**config.mk**
```make
export PLATFORM = ihp-sg13g2
export DESIGN_NAME = arena_access_arbiter
export DESIGN_NICKNAME = d
export VERILOG_FILES = /design/src/rtl/arena_access_arbiter.sv
export SDC_FILE = /design/constraint.sdc
export NUM_CORES = 1
export LEC_CHECK = 0
export BUFFER_PORTS_ARGS = -buffer_cell sg13g2_buf_4
export CAP_MARGIN = 10
export CORE_UTILIZATION = 47
export CTS_CLUSTER_SIZE = 5
export DETAILED_ROUTE_END_ITERATION = 16
export GPL_TIMING_DRIVEN = 0
export PLACE_DENSITY = 0.92
export SKIP_LAST_GASP = 1
export SLEW_MARGIN = 20
export SYNTH_ARGS = -nofsm -noshare
export SYNTH_HDL_FRONTEND = slang
export SYNTH_SLANG_ARGS = --single-unit
```
**constraint.sdc**
```tcl
create_clock -name clk -period 1.04 [get_ports clk]
set_input_delay 0.208 -clock clk [delete_from_list [all_inputs] [get_ports clk]]
set_output_delay 0.208 -clock clk [all_outputs]
set_load 0.02 [all_outputs]
```
**src/rtl/arena_access_arbiter.sv**
```systemverilog
// Arbitrates the arena cell RAM and VGA plot strobe among the initialiser, bomb controller and player.
// One transaction at a time: latch the winner, write (mirrored as a plot) or read after a fixed latency, then ack.
module arena_access_arbiter #(
    parameter logic [3:0] MAX_X     = 4'd11,
    parameter logic [3:0] MAX_Y     = 4'd9,
    parameter int         RD_LAT    = 2,
    parameter logic [2:0] WALL_CODE = 3'b010
) (
    input  logic        clk,
    input  logic        resetn,
    input  logic [2:0]  req,
    input  logic [2:0]  req_wr,
    input  logic [11:0] req_x,
    input  logic [11:0] req_y,
    input  logic [8:0]  req_wdata,
    output logic [2:0]  gnt,
    output logic [2:0]  ack,
    output logic [2:0]  rdata,
    output logic        addr_err,
    output logic        busy,
    output logic [3:0]  ram_x,
    output logic [3:0]  ram_y,
    output logic        ram_wren,
    output logic [2:0]  ram_wdata,
    input  logic [2:0]  ram_q,
    output logic [3:0]  vga_x,
    output logic [3:0]  vga_y,
    output logic [2:0]  vga_colour,
    output logic        plot
);

    typedef enum logic [1:0] {S_IDLE, S_ACCESS, S_WAIT, S_DONE} state_t;

    localparam logic [2:0] LAT_LAST = 3'(RD_LAT - 1);

    // Handshake: a requester holds req[i] (and its fields) until it sees ack[i]; gnt[i] stays high from
    // the cycle after arbitration through the ack cycle; req[i] must be low in the cycle after ack[i].
    state_t      state_q, state_d;
    logic [1:0]  win_q, win_d, win_c;
    logic [3:0]  x_q, x_d, y_q, y_d;
    logic        wr_q, wr_d;
    logic [2:0]  wdata_q, wdata_d;
    logic        err_q, err_d;
    logic [2:0]  cnt_q, cnt_d;
    logic [2:0]  rdata_q, rdata_d;
    logic        ptr_q, ptr_d;      // 1 = requester 2 wins the next 1-vs-2 tie
    logic        in_range;
    logic [2:0]  win_oh;

    assign in_range = (x_q <= MAX_X) && (y_q <= MAX_Y);
    assign win_oh   = 3'b001 << win_q;

    always_comb begin
        win_c = 2'd2;
        if (req[0])                win_c = 2'd0;
        else if (req[1] && req[2]) win_c = ptr_q ? 2'd2 : 2'd1;
        else if (req[1])           win_c = 2'd1;
    end

    always_comb begin
        state_d = state_q;
        win_d   = win_q;
        x_d     = x_q;
        y_d     = y_q;
        wr_d    = wr_q;
        wdata_d = wdata_q;
        err_d   = err_q;
        cnt_d   = cnt_q;
        rdata_d = rdata_q;
        ptr_d   = ptr_q;
        case (state_q)
            S_IDLE: begin
                if (|req) begin
                    win_d = win_c;
                    err_d = 1'b0;
                    case (win_c)
                        2'd0: begin
                            x_d = req_x[3:0]; y_d = req_y[3:0];
                            wr_d = req_wr[0]; wdata_d = req_wdata[2:0];
                        end
                        2'd1: begin
                            x_d = req_x[7:4]; y_d = req_y[7:4];
                            wr_d = req_wr[1]; wdata_d = req_wdata[5:3];
                        end
                        default: begin
                            x_d = req_x[11:8]; y_d = req_y[11:8];
                            wr_d = req_wr[2]; wdata_d = req_wdata[8:6];
                        end
                    endcase
                    if (win_c != 2'd0) ptr_d = (win_c == 2'd1);
                    state_d = S_ACCESS;
                end
            end
            S_ACCESS: begin
                if (!in_range) begin
                    err_d = 1'b1;
                    if (!wr_q) rdata_d = WALL_CODE;
                    state_d = S_DONE;
                end else if (wr_q) begin
                    state_d = S_DONE;
                end else begin
                    cnt_d   = 3'd0;
                    state_d = S_WAIT;
                end
            end
            S_WAIT: begin
                cnt_d = cnt_q + 3'd1;
                if (cnt_q == LAT_LAST) begin
                    rdata_d = ram_q;
                    state_d = S_DONE;
                end
            end
            default: state_d = S_IDLE;
        endcase
    end

    always_ff @(posedge clk or negedge resetn) begin
        if (!resetn) begin
            state_q <= S_IDLE;
            win_q   <= 2'd0;
            x_q     <= 4'd0;
            y_q     <= 4'd0;
            wr_q    <= 1'b0;
            wdata_q <= 3'd0;
            err_q   <= 1'b0;
            cnt_q   <= 3'd0;
            rdata_q <= 3'd0;
            ptr_q   <= 1'b1;
        end else begin
            state_q <= state_d;
            win_q   <= win_d;
            x_q     <= x_d;
            y_q     <= y_d;
            wr_q    <= wr_d;
            wdata_q <= wdata_d;
            err_q   <= err_d;
            cnt_q   <= cnt_d;
            rdata_q <= rdata_d;
            ptr_q   <= ptr_d;
        end
    end

    // Outputs decode from the registered state so reset clears them without waiting for a clock.
    assign busy       = (state_q != S_IDLE);
    assign gnt        = busy ? win_oh : 3'b000;
    assign ack        = (state_q == S_DONE) ? win_oh : 3'b000;
    assign addr_err   = (state_q == S_DONE) && err_q;
    assign rdata      = rdata_q;
    assign ram_x      = x_q;
    assign ram_y      = y_q;
    assign ram_wren   = (state_q == S_ACCESS) && in_range && wr_q;
    assign ram_wdata  = wdata_q;
    assign plot       = ram_wren;
    assign vga_x      = x_q;
    assign vga_y      = y_q;
    assign vga_colour = wdata_q;

endmodule
```
==> results by stage <==
Outcome:
- The run finished, with violations left.
- The final reports fail on negative setup slack.

Timing:
- Setup repair after global routing could not meet its margin everywhere.
- Setup slack on the critical path of the routed design comes to -55.4 ps.
- Dividing the final minimum period by the clock period gives 1.05.
- The number of endpoints with negative hold slack in the final report is 0.
- The max-fanout violation count is 0.
- The normalized max-slew margin is 0.899.
- The worst clock skew on the final layout is 9.30 ps.
- For the pin with the worst max-slew slack, the measured transition is 254 ps.
- The maximum clock frequency is 0.913 GHz.
- Setup violations remaining at the end of the flow were counted as 8.
- The shortest period the worst path allows is 1100 ps.
- The count of final max-slew check failures was 0.

Critical path:
- Of all nets on the critical path, the largest fanout is 6.
- The category of the worst setup path launch point is a flop.
- Setup slack on the worst reg-to-reg path comes out at -10 ps.
- Data on the critical path arrives at its endpoint at 890 ps.
- The required time at the worst-slack endpoint is 830 ps.
- The worst setup path category is flop to output port.
- STA classifies the critical path endpoint as an output port.

Clocking:
- The clock transition at the registers of the reported paths is 40 ps.
- The TritonCTS sink count is 24.
- CTS placed an instance of sg13g2_buf_4 at the clock tree root.
- The number of levels in the clock H-tree is 2.
- TritonCTS built the clock tree.
- Buffers inserted during clock tree synthesis total 5.
- The latest clock arrival within the worst-skew pair is 190 ps.
- Counting along the longest clock path gives a buffer depth of 2.

Place:
- Routability-driven placement finished with a final weighted congestion of 0.591.
- Detailed placement ended at an HPWL of 5.67 mm.
- Including well taps, the total number of placed cells is 246.
- The number of I/O port buffers is 78.

Power and ir drop:
- The net load switching power is 1.83 mW.
- The proportion of power drawn by combinational gates is 0.545.
- The switching power as a share of total power is 0.332.
- The maximum resistive drop on vdd is 13.0 mV.
- For this design the static power due to leakage is 94.4 nW.
- The internal portion of the total power is 3.69 mW.
- Power spread over the standard cell area amounts to 1330 nW/um^2.
- The share of total power dissipated in the clock network is 0.068.
- The completed layout was analyzed and its total power is 5.52 mW.
- The sequential share of power is 0.387.

Finish:
- The area growth from synthesis to final layout is 68.8%.
- The most frequent standard cell in the layout excluding fill and tap cells is sg13g2_buf_4.
- Across the whole layout, storage elements account for 1180 sq um.
- The area of combinational cells with multiple inputs is 1080 sq um.
- In the layout the commonest cells are 83 x sg13g2_buf_4, 30 x sg13g2_buf_1, 21 x sg13g2_dfrbpq_1.
- The number of antenna cells inserted is 0.
- The fraction of layout cells with a size suffix above 1 is 0.451.
- After filler insertion, the fill cell instance count of the layout stands at 160.
- Measured on the finished design, the core utilization comes to 0.850.
- Excluding fillers, the count of instances in the completed layout stands at 268.
- At the end of the flow, the number of nets in the layout was 314.

Run:
- The max-cap violation count is 0.

Global route:
- The global routing usage summed across all routing layers is 0.0918.
- The via count of the first global-routing pass came to 1616.
- The initial antenna violation count is 0.
- The first global-routing pass estimated 11.2 mm of wire.
- After global routing the overflow that remains totals 0.
- Entering global routing, the biggest net connects 9 pins.

Synth:
- Synthesis instantiated 26 different standard cells from the library.
- The sequential share of the synthesized area is 0.480.
- The total standard cell area after synthesis is 2450 sq um.
- For this run, the number of Yosys warnings is 1.
- The number of instances in the synthesized netlist is 156.
- The synthesized design contains 24 register bits.
- The synthesized area divided by synthesized cell count is 15.7 sq um.
- Synthesis produced a netlist with a net count of 200.

Routing:
- The routed length per instance is 29.8 um.
- Wire segments on Metal4 add up to 409 um in the final route.
- The routed design has 7.97 mm of wire.
- The via-per-instance ratio is 6.10.
- In the routed design, unresolved DRC markers number 0.
- The wire length on Metal3 is 3.37 mm.
- The number of DRC markers in iteration 0 is 160.
- The routed layout has 1634 vias.
- The first detailed-routing pass took 4 iterations.
- The detail route stage leaves a number of antenna-violating nets equal to 0.
- The detailed router put a total of 4.16 mm of wire on Metal2.

Die:
- The overall die height is 107 um.
- The top-level I/O count is 79.
- The die span in x is 107 um.
- The number of standard-cell rows in the floorplan is 18.
- The number of tap cells inserted is 0.
- The initial utilization of the core area, before any placement, comes to 0.504.
- The area of the core region is 4870 sq um.
- The die covers 11500 sq um.

Hold path:
- The worst min-delay path category is input pin to flop.
## cells by family after synthesis
| group | Yosys count | synth area share |
|---|---|---|
| XOR/XNOR | 2 | 0.0118 |
| AND/OR/NAND/NOR | 64 | 0.235 |
| AO/OA/AOI/OAI | 40 | 0.178 |
| flip-flops | 24 | 0.480 |
| buffers and inverters | 26 | 0.0962 |
## worst paths after layout
path,start,to,cells past startpoint
min,ram_q[0],rdata[0],3
max reg2reg,state_q[1],ram_x[0],8
min in group asynchronous,resetn,state_q[1],2
min reg2reg,err_q,err_q,2
max,state_q[1],ram_wren,5
max in group asynchronous,resetn,ram_x[3],4
## timing repair
item                                   in CTS  in global routing
endpoints found under the hold margin       0                  0
resized for setup                          29                 20
hold buffers                                0                  0
cloned                                      0                  0
pin swaps                                   6                  7
setup endpoints to repair                  30                 22
setup buffers                              14                  8
## critical path, stage by stage, from the launching register on
cell and delay, ps:
sg13g2_dfrbpq_2 210, sg13g2_buf_16 80, sg13g2_nor2b_2 70, sg13g2_and4_1 180, sg13g2_buf_2 90, sg13g2_buf_8 70
## Yosys cell counts
| cell | n | area share |
|---|---|---|
| sg13g2_nor3_1 | 2 | 0.0074 |
| sg13g2_nor3_2 | 2 | 0.013 |
| sg13g2_buf_8 | 3 | 0.029 |
| sg13g2_xor2_1 | 2 | 0.012 |
| sg13g2_and3_1 | 1 | 0.0052 |
| sg13g2_and2_1 | 2 | 0.0074 |
| sg13g2_dfrbpq_1 | 24 | 0.48 |
| sg13g2_and3_2 | 1 | 0.0052 |
| sg13g2_o21ai_1 | 15 | 0.056 |
| sg13g2_nor2b_1 | 2 | 0.0074 |
| sg13g2_nor2_1 | 18 | 0.053 |
| sg13g2_inv_1 | 5 | 0.011 |
| sg13g2_nand2_1 | 10 | 0.030 |
| sg13g2_a221oi_1 | 10 | 0.059 |
| sg13g2_a21oi_1 | 7 | 0.026 |
| sg13g2_buf_4 | 1 | 0.0059 |
| sg13g2_buf_1 | 16 | 0.047 |
| sg13g2_nand2b_2 | 1 | 0.0059 |
| sg13g2_nand2b_1 | 5 | 0.019 |
| sg13g2_a21o_1 | 2 | 0.010 |
| sg13g2_and4_1 | 2 | 0.012 |
| sg13g2_inv_2 | 1 | 0.0030 |
| sg13g2_a22oi_1 | 6 | 0.027 |
| sg13g2_nor2_2 | 2 | 0.0089 |
| sg13g2_nand3b_1 | 1 | 0.0052 |
| sg13g2_nand3_1 | 15 | 0.056 |
## cell type report
class | count | area share
flip-flops and latches | 24 | 0.285
repair buffers | 110 | 0.385
multi-input cells | 106 | 0.261
clock buffers | 5 | 0.0175
inverters | 6 | 0.00833
plain buffers | 17 | 0.0425
## per-stage QoR
step | cell area (sq um) | setup slack [ps] | hold WS [ps] | setup TNS [ps]
after CTS | 3980 | -58.0 | 174 | -188
after global placement | 3580 | -16.4 | 270 | -30.3
after global routing | 4140 | -123 | 179 | -866
after floorplan | 2450 | 47.7 | 260 | 0
final | 4140 | -55.4 | 182 | -241
after detailed placement | 3670 | -301 | 284 | -4660
## metal layers
metal,part of all wire,global-route usage,vias up
Metal3,0.42,0.139,97
Metal4,0.051,0.00468,4
Metal1,-,-,786
Metal2,0.52,0.236,747
Metal5,0.0040,0,-
## sequential cells by signal (all words and copies together), names as in the netlist
name	flops
ram_x	4
ram_y	4
cnt_q	3
ram_wdata	3
rdata	3
state_q	2
win_q	2
err_q	1
ptr_q	1
wr_q	1
## power by group through the flow
stage,clock [mW],combinational (mW),sequential [mW]
detailed placement,0,2.37,2.10
global route,0.406,3.19,2.18
finish,0.376,3.01,2.14
floorplan,0,1.16,2.18
global placement,0,2.27,2.09
CTS,0.367,2.68,2.12
No activity file was read; power rests on OpenSTA's default activity.
